`src/rtl/sine_dds_pkg.sv`:
```
`default_nettype none
// ============================================================================
// Module      : sine_dds_pkg
// Description : Shared constants and ROM-content function for the sine DDS.
// Revision    : 1.0 - initial release
// ============================================================================
package sine_dds_pkg;

    localparam int c_phase_w_default = 24;
    localparam int c_addr_w_default  = 8;
    localparam int c_out_w_default   = 9;

    localparam logic [1:0] c_quad_q0 = 2'd0;
    localparam logic [1:0] c_quad_q1 = 2'd1;
    localparam logic [1:0] c_quad_q2 = 2'd2;
    localparam logic [1:0] c_quad_q3 = 2'd3;

    localparam int c_unity_gain = 256;

    localparam real c_pi = 3.14159265358979323846;

    // Taylor series keeps elaboration free of math-library calls; 12 terms
    // are far below one LSB of error over [0, pi/2].
    function automatic int rom_entry(input int idx, input int addr_w, input int out_w);
        real x;
        real x2;
        real term;
        real s;
        int  full;
        x    = (c_pi / 2.0) * (real'(idx) + 0.5) / real'(1 << addr_w);
        x2   = x * x;
        term = x;
        s    = x;
        for (int n = 1; n < 12; n++) begin
            term = -term * x2 / (real'(2 * n) * real'(2 * n + 1));
            s    = s + term;
        end
        full = (1 << (out_w - 1)) - 1;
        return $rtoi(real'(full) * s + 0.5);
    endfunction

endpackage
`default_nettype wire

```
`src/rtl/sine_quarter_rom.sv`:
```
`default_nettype none
// ============================================================================
// Module      : sine_quarter_rom
// Description : Quarter-wave sine magnitude table, registered read.
// Revision    : 1.0 - initial release
// ============================================================================
module sine_quarter_rom
    import sine_dds_pkg::*;
#(
    parameter int ADDR_W = c_addr_w_default,
    parameter int OUT_W  = c_out_w_default
) (
    input  logic              clk,
    input  logic              rst,
    input  logic [ADDR_W-1:0] i_addr,
    output logic [OUT_W-2:0]  o_mag
);

    logic [OUT_W-2:0] w_table [2**ADDR_W];

    for (genvar gi = 0; gi < 2**ADDR_W; gi++) begin : g_entry
        localparam int c_val = rom_entry(gi, ADDR_W, OUT_W);
        assign w_table[gi] = (OUT_W-1)'(c_val);
    end

    always_ff @(posedge clk) begin
        if (rst) begin
            o_mag <= '0;
        end else begin
            o_mag <= w_table[i_addr];
        end
    end

endmodule
`default_nettype wire

```
`src/rtl/sine_dds.sv`:
```
`default_nettype none
// ============================================================================
// Module      : sine_dds
// Description : Quarter-wave-table sine DDS, three-stage pipeline.
//               Optional SINE_DDS_AMP_EN adds an amplitude gain input.
// Revision    : 1.0 - initial release
// ============================================================================
module sine_dds
    import sine_dds_pkg::*;
#(
    parameter int PHASE_W = c_phase_w_default,
    parameter int ADDR_W  = c_addr_w_default,
    parameter int OUT_W   = c_out_w_default
) (
    input  logic               clk,
    input  logic               rst,
    input  logic               en,
    input  logic               clear,
    input  logic [PHASE_W-1:0] freq_word,
    input  logic [PHASE_W-1:0] phase_offset,
`ifdef SINE_DDS_AMP_EN
    input  logic [8:0]         amplitude,
`endif
    output logic [OUT_W-1:0]   sample_out,
    output logic               sample_valid
);

    logic [PHASE_W-1:0] r_acc;
    logic [PHASE_W-1:0] w_phase;
    logic [1:0]         w_quad;
    logic [ADDR_W-1:0]  w_idx;
    logic [ADDR_W-1:0]  w_addr;
    logic               r_s1_valid;
    logic               r_s1_sign;
    logic [ADDR_W-1:0]  r_s1_addr;
    logic               r_s2_valid;
    logic               r_s2_sign;
    logic [OUT_W-2:0]   w_mag;
    logic [OUT_W-1:0]   w_signed;
    logic [OUT_W-1:0]   w_stage3;

    assign w_phase = r_acc + phase_offset;
    assign w_quad  = 2'(w_phase >> (PHASE_W - 2));
    assign w_idx   = ADDR_W'(w_phase >> (PHASE_W - 2 - ADDR_W));
    // Odd quadrants run the table backwards: 2^ADDR_W-1-idx is ~idx.
    assign w_addr  = ((w_quad == c_quad_q1) || (w_quad == c_quad_q3)) ? ~w_idx : w_idx;

    always_ff @(posedge clk) begin
        if (rst) begin
            r_acc      <= '0;
            r_s1_valid <= 1'b0;
            r_s1_sign  <= 1'b0;
            r_s1_addr  <= '0;
            r_s2_valid <= 1'b0;
            r_s2_sign  <= 1'b0;
        end else begin
            if (clear) begin
                r_acc <= '0;
            end else if (en) begin
                r_acc <= r_acc + freq_word;
            end
            r_s1_valid <= en;
            if (en) begin
                r_s1_addr <= w_addr;
                r_s1_sign <= w_quad[1];
            end
            r_s2_valid <= r_s1_valid;
            r_s2_sign  <= r_s1_sign;
        end
    end

    sine_quarter_rom #(
        .ADDR_W (ADDR_W),
        .OUT_W  (OUT_W)
    ) u_rom (
        .clk    (clk),
        .rst    (rst),
        .i_addr (r_s1_addr),
        .o_mag  (w_mag)
    );

    assign w_signed = r_s2_sign ? -{1'b0, w_mag} : {1'b0, w_mag};

`ifdef SINE_DDS_AMP_EN
    logic [8:0]           w_gain;
    logic signed [OUT_W+9:0] w_op_a;
    logic signed [OUT_W+9:0] w_op_b;
    logic signed [OUT_W+9:0] w_prod;

    assign w_gain   = (amplitude > 9'(c_unity_gain)) ? 9'(c_unity_gain) : amplitude;
    assign w_op_a   = {{10{w_signed[OUT_W-1]}}, w_signed};
    assign w_op_b   = {{(OUT_W+1){1'b0}}, w_gain};
    assign w_prod   = w_op_a * w_op_b;
    // Arithmetic shift floors toward negative infinity.
    assign w_stage3 = OUT_W'(w_prod >>> 8);
`else
    assign w_stage3 = w_signed;
`endif

    always_ff @(posedge clk) begin
        if (rst) begin
            sample_out   <= '0;
            sample_valid <= 1'b0;
        end else begin
            sample_valid <= r_s2_valid;
            if (r_s2_valid) begin
                sample_out <= w_stage3;
            end
        end
    end

endmodule
`default_nettype wire

```
`config.mk`:
```
export PLATFORM = ihp-sg13g2
export DESIGN_NAME = sine_dds
export DESIGN_NICKNAME = d
export VERILOG_FILES = /design/src/rtl/sine_dds_pkg.sv /design/src/rtl/sine_quarter_rom.sv /design/src/rtl/sine_dds.sv
export SDC_FILE = /design/constraint.sdc
export NUM_CORES = 1
export LEC_CHECK = 0
export BUFFER_PORTS_ARGS = -buffer_cell sg13g2_buf_2
export CAP_MARGIN = 0
export CELL_PAD_IN_SITES_DETAIL_PLACEMENT = 2
export CELL_PAD_IN_SITES_GLOBAL_PLACEMENT = 2
export CORE_UTILIZATION = 35
export CTS_CLUSTER_DIAMETER = 30
export DETAILED_ROUTE_END_ITERATION = 8
export PLACE_DENSITY = 0.82
export SLEW_MARGIN = 40
export SYNTH_ARGS = -nofsm -noshare
export SYNTH_HDL_FRONTEND = slang
export SYNTH_HIERARCHICAL = 1
export SYNTH_SLANG_ARGS = --single-unit
```
`constraint.sdc`:
```
create_clock -name clk -period 2 [get_ports clk]
set_input_delay 0.1 -clock clk [delete_from_list [all_inputs] [get_ports clk]]
set_output_delay 0.1 -clock clk [all_outputs]
set_load 0.005 [all_outputs]
```
# After elaboration in Yosys (flattened, before gate mapping)
# Memories as Yosys holds them, arrays and structs flattened. A register that Yosys moved wholly into a read port is not among the register bits.
# Index checks and enable logic that the tools add are counted.
[totals]
regBits = 46
rom_bits = 2048
input_bits = 52
output_inout_bits = 10
word_cells = 20
mem_count = 1
[mem_list]
columns = ["memory", "depth", "width", "rd", "rd_ports_with_merged_regs", "write_ports", "line", "rtl"]
rows = [
  ["(no name shown)", 256, 8, 1, 1, 0, "sine_quarter_rom.sv:30", "o_mag <= w_table[i_addr];"],
]
[op_classes]
n_addsub = 3
n_eq_ne = 2
muxes = 2
bitwise_logic = 2
n_reduce_logical = 2
[op_table]
columns = ["op", "n"]
rows = [
  ["24-bit adder", 2],
  ["9-bit two-way mux", 1],
  ["8-bit negation with 9-bit output", 1],
  ["8-bit NOT with 9-bit output", 1],
  ["8-bit two-way mux", 1],
  ["8-bit NOT", 1],
  ["2-bit by 1-bit equality test with 1-bit output (second input constant)", 1],
  ["2-bit equality test (second input constant)", 1],
  ["2-bit OR reduction", 1],
  ["1-bit logical OR", 1],
]

# Logic depth before layout (Yosys ltp)
# Gate-level depths: netlist of the first run.
[logic_depth]
ltp_word = 4
mapped_depth = 16
ltp_nobuf = 11

# Hierarchy
# The synthesis of the first run kept the hierarchy.
[by_module_without_submodules]
columns = ["module", "n_inst", "cells_each", "area_each_um2", "seq_area_each_um2"]
rows = [
  ["sine_dds", 1, 672, 8567.1, 2253.5],
  ["sine_quarter_rom", 1, 336, 3869.7, 391.9],
]

# Least setup slack after synthesis of the first run
# Ideal clock, no wire load.
[synth_timing]
kind = "reg2reg"
start = "register r_acc[13]"
end = "register r_s1_addr[1]"
setup_time_ns = 0.124
t_arrival_ns = 1.850
required_time_ns = 1.876
setup_slack_ns = 0.027
path_stages_with_launch = 15
path_buffers = 3
synth_period_minus_slack_ns = 1.973
cell_sequence = "dfrbpq_1 or2_1 buf_2 a221oi_1 nor2_2 nor4_1 nor4_2 a22oi_1 nor3_2 a21o_2 buf_8 nand2_2 buf_8 mux2_1 or4_1"
[synth_between]
elab_chain_cells = 4
elab_cells_between_ends = 6
classes_between = "add/sub (1); eq/ne (2); mux (1); bitwise (1); reduce/logical (1)"
[synth_lines]
columns = ["item", "line", "rtl"]
rows = [
  ["from (decl)", "sine_dds.sv:28", "logic [PHASE_W-1:0] r_acc;"],
  ["from (signal assigned)", "sine_dds.sv:60", "r_acc <= r_acc + freq_word;"],
  ["24-bit adder *", "sine_dds.sv:42", "assign w_phase = r_acc + phase_offset;"],
  ["2-bit by 1-bit equality test with 1-bit output or 2-bit equality test (tied branches)", "sine_dds.sv:46", "assign w_addr = ((w_quad == c_quad_q1) || (w_quad == c_quad_q3)) ? ~w_idx : w_idx;"],
  ["1-bit logical OR", "sine_dds.sv:46", ""],
  ["8-bit two-way mux *", "sine_dds.sv:46", ""],
  ["to (signal assigned)", "sine_dds.sv:64", "r_s1_addr <= w_addr;"],
  ["to (decl)", "sine_dds.sv:35", "logic [ADDR_W-1:0] r_s1_addr;"],
]
# Mark *: on every way between the ends. The rest lies on a longest branch, timed or not.
# A chain may end at the register's enable or synchronous reset.

# Worst setup path in the final report of the first run
[layout_timing]
start = "register r_acc[1]"
end = "register r_acc[2]"
[layout_between]
elab_chain_cells = 1
[layout_lines]
columns = ["item", "line"]
rows = [
  ["24-bit adder", "sine_dds.sv:60"],
]
# Every way passes these cells.

==> out/metrics.yaml, run 1 <==
run_status:
  status: "finished with violations"
  violations: "negative setup slack"
cts:
  cts-htree-levels: 3
  clockBufferDepth: 2
  ctsHoldBuffers: 0
  cts_buffers: 9
  cts-root-buf: "buf_8"
  clock_latency_ns: 0.19
  cts.clk_slew.worst_paths_ns: 0.04
  cts_tree: "done"
  cts.sinks: 54
global_routing:
  grt_overflow: 0
  grt_pass1_wl_um: 53330
  antenna_found_initial: 0
  grt_pass1_vias: 7954
  track_usage_pct: 8.834
  grt_start_max_net_pins: 9
critical_path:
  end_kind: "flip-flop"
  endpoint: "r_acc[2]"
  crit_type: "reg -> reg"
  required_ns: 2.06
  worstRegToRegCells: 25
  cp_max_fo: 3
  cp.arrival_ns: 2.35
  startpoint: "r_acc[1]"
  rrSetupSlack_ns: -0.28
  timing.rr.start: "r_acc[1]"
  startpoint_type: "flip-flop"
  reg2reg_to: "r_acc[2]"
yosys:
  synth-main-ff-cell: "dfrbpq_1"
  ys_ff_latch: 54
  yosysTopAreaCellShare_pct: 21.27
  synth_warnings: 4
  synthTopCellsByArea: "dfrbpq_1 21%, o21ai_1 7.2%, nor2_1 7.0%, a21oi_1 6.7%, buf_8 4.9%"
  yosys-top-cells-count: "120 x nor2_1, 99 x o21ai_1, 92 x a21oi_1, 83 x nand2_1, 54 x dfrbpq_1"
  ys_types: 44
  synth.most_common_cell: "nor2_1"
  synth_top_area_cell: "dfrbpq_1"
  yosysSeqAreaShare_pct: 21.27
  syn_inst: 1008
  netlist_area_um2: 12440
  avgSynthCellArea_um2: 12.34
floorplanning:
  fp.dieW_um: 223.5
  dieArea_um2: 49960
  rows: 49
  die_y_um: 223.5
  num_tap_cells: 0
  fp.coreArea_um2: 34850
  initial_core_util_pct: 35.69
  boundaryPins: 62
cells_and_area:
  nets: 1314
  fin_cells: 1262
  antennaDiodeCount: 0
  drive_gt1_share_pct: 14.82
  area_delta_synth_final_pct: 15.89
  final_util_pct: 41.36
timing:
  layout_setup_ws_ns: -0.2811
  grt_setup_unrepaired: "true"
  period_needed_ns: 2.281
  fmax_ghz: 0.4384
  drv_fanout: 0
  setup_viol: 18
  worst_slew_pin_slew_ns: 0.3474
  finalCritPeriodShare_pct: 114.1
  slew_headroom_pct: 86.14
  fin_tns_setup_ns: -1.741
  hold_viol: 0
  skew_ns: 0.005984
  maxSlewViolCount: 0
placed_design:
  port_buffers: 61
  gp_congestion: 0.4900
  hpwl_um: 26810
  place_worst_setup_slack_ns: -0.1227
  dp.cells: 1143
pwr:
  powerDensity_nw_per_um2: 234.9
  comb_power_share_pct: 33.0
  switching_share_pct: 30.99
  ir_drop_mv: 4.922
  clkPwrFrac_pct: 19.2
  p_seq_share_pct: 47.8
  p_switching_uw: 1049
  intPower_uw: 2336
  p_leak_uw: 1.302
hold_path:
  min_path_type: "in -> reg"
  hp-start: "rst"
drt:
  routed_via_density: 6.311
  ant_nets: 0
  route.detailed.drc: 0
  drtPass1Iterations: 5
  drt_iter0_drc: 496
  routed_wl_um: 37710
  vias: 7965
  wl_per_cell_um: 29.88
job:
  drv_cap: 0
-- how the worst min path moves through the flow --
stage,endpoint,depth (start not counted),slack (ns)
after global routing,sample_out[0],2,0.11
after global placement,r_s2_valid,1,0.25
final,sample_out[0],2,0.12
after detailed placement,r_s2_valid,1,0.26
after floorplan,r_s2_valid,1,0.25
after CTS,sample_out[0],2,0.1
-- timing repair --
| action | CTS | global route |
|---|---|---|
| gates resized for setup | 14 | 67 |
| pin swaps | 15 | 58 |
| setup endpoints to repair | 15 | 20 |
| setup buffers | 22 | 88 |
-- area by class of cell --
type                    instances  area, um^2
fillers                      2509       20440
multi-input cells             825        8559
flip-flops and latches         54        2660
repair buffers                278        2357
tie cells                      54       391.9
inverters                      40       223.2
clock buffers                   9       212.3
clock inverters                 2       10.89
-- logic make-up after synthesis --
logic type                Yosys count  synth area share [%]
buffers and inverters             127                 11.98
other                               2                0.1167
DFF                                54                 21.27
AOI/OAI and AO/OA                 259                 20.96
xor gates and xnor gates           66                 7.703
muxes                              11                 1.605
and+or+nand+nor                   489                 36.37
-- stage by stage --
| stage | power (uW) | hold WS (ns) | instance area [um^2] |
|---|---|---|---|
| 6_report | 3386 | 0.1156 | 14410 |
| 5_1_grt | 3563 | 0.1073 | 14410 |
| 2_1_floorplan | 2407 | 0.2464 | 12820 |
| 4_1_cts | 3300 | 0.09939 | 13400 |
| 3_3_place_gp | 2591 | 0.2479 | 12940 |
| 3_5_place_dp | 2629 | 0.2566 | 12940 |
-- layout by cell type (no fill, tap or decap), types with 28 or more instances in the layout --
master      n
buf_1     181
nor2_1    112
o21ai_1    99
nand2_1    82
a21oi_1    82
buf_2      82
tiehi      54
dfrbpq_1   46
xnor2_1    40
inv_1      39
nand3_1    32
or2_1      29
a221oi_1   28
nor3_1     28
-- registers in the layout (all words and copies together), names as in the netlist --
| signal | cells |
|---|---|
| r_acc | 24 |
| r_s1_addr | 8 |
| r_s1_sign | 1 |
| r_s1_valid | 1 |
| r_s2_sign | 1 |
| r_s2_valid | 1 |
| sample_out | 9 |
| sample_valid | 1 |
| u_rom/o_mag | 8 |
-- power groups by stage --
stage	clock network (uW)	logic, uW	registers (uW)
floorplan	0	808	1600
detailed placement	0	999	1630
finish	649	1120	1620
CTS	666	1020	1620
global placement	0	964	1630
global route	707	1230	1630
-- layer usage --
metal	share of wire, %	wire length (um)	global-route usage (%)
Metal2	59	22210	23.97
Metal3	38	14340	12.59
Metal4	3.1	1159	0.04350
Metal5	0	0	0
-- worst max-delay path, stage by stage, from the launching register on --
cell	delay, ns
dfrbpq_1	0.22
a22oi_1	0.13
buf_1	0.11
buf_1	0.08
buf_1	0.09
buf_1	0.09
buf_1	0.08
buf_1	0.07
buf_1	0.08
buf_1	0.07
buf_1	0.07
buf_1	0.06
buf_1	0.06
buf_1	0.07
buf_1	0.08
buf_1	0.08
buf_1	0.08
buf_1	0.07
buf_1	0.06
buf_1	0.07
buf_1	0.08
nor2_2	0.04
xor2_1	0.09
nand2_1	0.07
xor2_1	0.11
nor2_1	0.05
Power figures use the tool's default switching activity.
==> run 2: changes to the inputs <==
Settings changed: RECOVER_POWER from default to 100.
==> run 2 against run 1 <==
- the flow still finishes with violations (negative setup slack)
- routed wire length decreased by 0.34%
- hold slack improved by 0.067 ns
- sequential share of layout area about the same
- maximum frequency decreased by 0.10%
- first-iteration DRC count increased by 1.6%
- critical path type unchanged
- critical endpoint unchanged
==> out/metrics.yaml, run 2 (same netlist as run 1, synthesis figures left out) <==
run_status:
  status: "finished with violations"
  violations: "negative setup slack"
pwr:
  powerDensity_nw_per_um2: 235.1
  intPower_uw: 2333
  p_leak_uw: 1.301
  p_seq_share_pct: 47.9
  ir_drop_mv: 4.975
  p_switching_uw: 1048
  total_power_uw: 3382
  comb_power_share_pct: 32.9
  switching_share_pct: 30.99
  clkPwrFrac_pct: 19.2
critical_path:
  max_stage_delay_ns: 0.22
  worstRegToRegCells: 25
  path_buf_inv: 19
  reg2reg_to: "r_acc[2]"
  rrSetupSlack_ns: -0.28
  startpoint_type: "flip-flop"
  cp.arrival_ns: 2.35
  crit_type: "reg -> reg"
  timing.critical_path.mode_cell: "buf_1"
  required_ns: 2.07
  timing.rr.start: "r_acc[1]"
  slowest_stage: "dfrbpq_1"
  crit_family: "buffers and inverters"
  end_kind: "flip-flop"
  cp_max_fo: 3
cells_and_area:
  final_cell_mix: "193 x buf_1, 112 x nor2_1, 99 x o21ai_1"
  regMostFlops: "r_acc"
  fin_cells: 1262
  reg.largest.list: "r_acc x24, sample_out x9"
  drive_gt1_share_pct: 13.87
  final_util_pct: 41.28
  area_delta_synth_final_pct: 15.67
  nets: 1314
  antennaDiodeCount: 0
  n_fill_cell: 2520
  largest_register_ffs: 24
  final_common_cell: "buf_1"
floorplanning:
  num_tap_cells: 0
  dieArea_um2: 49960
  rows: 49
  die_y_um: 223.5
  fp.dieW_um: 223.5
  boundaryPins: 62
  fp.coreArea_um2: 34850
  initial_core_util_pct: 35.69
cts:
  clockBufferDepth: 2
  cts-htree-levels: 3
  ctsHoldBuffers: 0
  cts_tree: "done"
  cts_buffers: 9
  cts-root-buf: "buf_8"
  cts.clk_slew.worst_paths_ns: 0.04
  clock_latency_ns: 0.19
  cts.sinks: 54
timing:
  setup_viol: 18
  finalCritPeriodShare_pct: 114.2
  maxSlewViolCount: 0
  layout_setup_ws_ns: -0.2834
  slew_headroom_pct: 85.97
  grt_setup_unrepaired: "true"
  skew_ns: 0.006605
  hold_viol: 0
  period_needed_ns: 2.283
  fin_tns_setup_ns: -1.695
  worst_slew_pin_slew_ns: 0.3518
  drv_fanout: 0
  fmax_ghz: 0.4379
drt:
  vias: 7964
  drt_iter0_drc: 504
  ant_nets: 0
  drtPass1Iterations: 5
  route.detailed.drc: 0
  routed_wl_um: 37590
  routed_via_density: 6.311
  wl_per_cell_um: 29.78
placed_design:
  dp.cells: 1143
  hpwl_um: 26810
  gp_congestion: 0.4900
  port_buffers: 61
global_routing:
  grt_overflow: 0
  antenna_found_initial: 0
  track_usage_pct: 8.834
  grt_start_max_net_pins: 9
  grt_pass1_wl_um: 53330
  grt_pass1_vias: 7954
job:
  drv_cap: 0
hold_path:
  hp-start: "rst"
  min_to: "sample_out[0]"
  min_path_type: "in -> reg"
  hold_path_depth: 2
## run 2: worst max-delay path by stage
stage / slack, ns / cells after the start / startpoint / endpoint
after global routing: -0.47 / 25 / r_acc[1] / r_acc[2]
after floorplan: 0.03 / 14 / r_acc[13] / r_s1_addr[1]
after global placement: -0.008 / 13 / phase_offset[12] / r_s1_addr[5]
final: -0.28 / 25 / r_acc[1] / r_acc[2]
after detailed placement: -0.12 / 12 / r_acc[8] / r_acc[23]
after CTS: 0.0003 / 13 / r_acc[8] / r_acc[23]
## run 2: through the flow
stage | cell area (um^2) | worst slack [ns] | hold slack [ns]
after floorplan | 12820 | 0.02661 | 0.2464
after global placement | 12940 | -0.007757 | 0.2479
after detailed placement | 12940 | -0.1227 | 0.2566
after CTS | 13400 | 0.0003115 | 0.09939
after global routing | 14390 | -0.4662 | 0.2021
final | 14390 | -0.2834 | 0.1826
## run 2: final cells by class
type | instances | area, um^2 | share of cell area [%]
sequential | 54 | 2660 | 18.49
clock buffer | 9 | 212.3 | 1.476
inverter | 40 | 223.2 | 1.551
tie | 54 | 391.9 | 2.724
clock inverter | 2 | 10.89 | 0.07567
timing repair buffer | 278 | 2330 | 16.19
multi-input combinational | 825 | 8559 | 59.49
## run 2: repair_timing
action | CTS | global route
gates resized for setup | 14 | 67
hold endpoints to repair | 0 | 0
endpoints found under the setup margin | 15 | 20
setup buffers | 22 | 88
pin swaps | 15 | 58
## run 2: routing by layer
metal | track usage (%) | vias up | routed length (um)
Metal1 | - | 4019 | -
Metal2 | 23.97 | 3768 | 22020
Metal3 | 12.59 | 175 | 14310
Metal4 | 0.04350 | 2 | 1255
Metal5 | 0 | - | 1
## run 2: power by group through the flow
stage	sequential (uW)	combinational (uW)	clock, uW
floorplan	1600	808	0
global placement	1630	964	0
detailed placement	1630	999	0
CTS	1620	1020	666
global route	1630	1230	707
finish	1620	1110	649
==> run 3: changes to the inputs <==
Settings changed: ABC_AREA from default to 1, CORE_UTILIZATION 35 to 33.
==> run 3 against run 2 <==
- the run still ends with negative setup slack unresolved
- register-to-register slack lost 0.07 ns
- total power grew 0.72%
- synthesized area shrank 20%
- synthesized cell count shrank 12%
- via count shrank 12%
- critical path type unchanged
- largest cell class unchanged
- highest routed layer unchanged
==> out/metrics.yaml, run 3 <==
global_routing:
  antenna_found_initial: 0
  grt_start_max_net_pins: 9
  grt_pass1_wl_um: 54070
  grt_overflow: 0
  track_usage_pct: 10.76
  grt_pass1_vias: 7318
yosys:
  syn_inst: 885
  synth_warnings: 4
  yosys-top-cells-count: "228 x nand2_1, 83 x a21oi_1, 75 x inv_1, 69 x o21ai_1, 65 x nand3_1"
  yosysSeqAreaShare_pct: 26.54
  yosysTopAreaCellShare_pct: 26.54
  ys_types: 35
  ys_ff_latch: 54
  synth-main-ff-cell: "dfrbpq_1"
  netlist_area_um2: 9968
  avgSynthCellArea_um2: 11.26
  synthTopCellsByArea: "dfrbpq_1 27%, nand2_1 17%, a21oi_1 7.6%, o21ai_1 6.3%, nand3_1 5.9%"
  synth.most_common_cell: "nand2_1"
  synth_top_area_cell: "dfrbpq_1"
critical_path:
  end_kind: "flip-flop"
  cp.arrival_ns: 2.41
  cp_max_fo: 8
  rrSetupSlack_ns: -0.35
  timing.critical_path.mode_cell: "nand2_2"
  slowest_stage: "dfrbpq_2"
  crit_family: "simple AND/OR/NAND/NOR gates"
  required_ns: 2.06
  startpoint_type: "flip-flop"
  crit_type: "reg -> reg"
  timing.rr.start: "r_acc[0]"
  max_stage_delay_ns: 0.20
  startpoint: "r_acc[0]"
  path_buf_inv: 2
placed_design:
  gp_congestion: 0.4977
  placed_area_um2: 11000
  place_worst_setup_slack_ns: -0.1840
  hpwl_um: 21330
  port_buffers: 61
floorplanning:
  fp.coreArea_um2: 29470
  num_tap_cells: 0
  boundaryPins: 62
  dieArea_um2: 43600
  rows: 45
  initial_core_util_pct: 33.82
  fp.dieW_um: 208.8
  die_y_um: 208.8
pwr:
  total_power_uw: 3407
  powerDensity_nw_per_um2: 279.3
  ir_drop_mv: 11.10
  p_leak_uw: 1.100
cells_and_area:
  regMostFlops: "r_acc"
  nets: 1195
  finish.instance_area_um2: 12200
  drive_gt1_share_pct: 18.55
  reg.largest.list: "r_acc x24, sample_out x9"
  largest_register_ffs: 24
  final_util_pct: 41.38
  regArea_um2: 2653
  final_common_cell: "nand2_1"
  final_cell_mix: "182 x nand2_1, 158 x buf_1, 79 x nand2_2"
  area_delta_synth_final_pct: 22.35
  antennaDiodeCount: 0
  multi_input_area_um2: 6606
  n_fill_cell: 2180
drt:
  drt_iter0_drc: 486
  wl_per_cell_um: 30.72
  vias: 6969
  routed_via_density: 6.097
  ant_nets: 0
  routed_wl_um: 35110
  route.detailed.drc: 0
  drtPass1Iterations: 5
timing:
  finalCritPeriodShare_pct: 117.7
  fmax_ghz: 0.4249
  period_needed_ns: 2.354
  grt_setup_unrepaired: "true"
  skew_ns: 0.01404
  worst_slew_pin_slew_ns: 0.3366
  slew_headroom_pct: 86.58
  setup_viol: 19
  drv_fanout: 0
  hold_viol: 0
  layout_setup_ws_ns: -0.3535
  maxSlewViolCount: 0
cts:
  clockBufferDepth: 2
  cts_buffers: 9
  cts.clk_slew.worst_paths_ns: 0.05
  cts.sinks: 54
  cts-root-buf: "buf_8"
  cts-htree-levels: 3
  clock_latency_ns: 0.19
  cts_tree: "done"
run_status:
  violations: "negative setup slack"
  status: "finished with violations"
job:
  drv_cap: 0
hold_path:
  min_path_type: "in -> reg"
  hp-start: "clear"
run 3: cell types whose count changed after synthesis, moves of 26 or more:
| cell | before | now |
|---|---|---|
| nand3_1 | 32 | 65 |
| nor2_1 | 120 | 61 |
| o21ai_1 | 99 | 69 |
| nor3_1 | 37 | 11 |
| nand2_2 | 2 | 33 |
| nand2_1 | 83 | 228 |
| inv_1 | 37 | 75 |
run 3: layout make-up:
| type | instances | area share, % |
|---|---|---|
| Multi-Input combinational cell | 712 | 54.17 |
| Sequential cell | 54 | 21.75 |
| Timing Repair Buffer | 224 | 14.64 |
| Inverter | 88 | 4.403 |
| Tie cell | 54 | 3.213 |
| Clock buffer | 9 | 1.741 |
| Clock inverter | 2 | 0.08926 |
run 3: final timing paths:
check                                    end  cells past startpoint
worst max-delay path            r_s1_addr[6]                     32
worst min register to register     r_s2_sign                      1
worst min-delay path                r_acc[0]                      2
worst max register to register  r_s1_addr[6]                     32
run 3: timing repair:
item | CTS | global route
endpoints found under the setup margin | 15 | 26
pin swaps | 20 | 23
hold endpoints to repair | 0 | 0
hold buffers | 0 | 0
setup buffers | 130 | 38
gates resized for setup | 35 | 49
run 3: power breakdown:
| group | switching [uW] | total, uW | internal [uW] |
|---|---|---|---|
| registers | 66.5 | 1630 | 1560 |
| logic | 697 | 1090 | 396 |
| clock network | 348 | 685 | 336 |
| total | 1110 | 3410 | 2290 |
run 3: metrics by stage:
| step | setup TNS [ns] | instances | hold WS [ns] |
|---|---|---|---|
| floorplan | 0 | 937 | 0.1527 |
| global route | -8.750 | 1143 | 0.06088 |
| finish | -4.770 | 1143 | 0.07938 |
| global placement | -0.1942 | 1038 | 0.2589 |
| CTS | -2.033 | 1179 | 0.07189 |
| detailed placement | -1.756 | 1038 | 0.2660 |
run 3: kinds of logic (layout without fill, tap and decap cells):
| family | count (synthesis) | after routing | synth area share [%] |
|---|---|---|---|
| simple gates | 504 | 504 | 42.10 |
| compound gates | 171 | 171 | 16.27 |
| other cells | 2 | 54 | 0.1456 |
| flops | 54 | 54 | 26.54 |
| buf+inv | 117 | 323 | 9.556 |
| xor+xnor | 37 | 37 | 5.388 |
run 3: metal layers:
| layer | track usage (%) | routed length [um] | share of wire (%) |
|---|---|---|---|
| Metal2 | 31.22 | 20620 | 59 |
| Metal3 | 13.38 | 12460 | 35 |
| Metal4 | 0.5837 | 1995 | 5.7 |
| Metal5 | 0 | 40 | 0.11 |
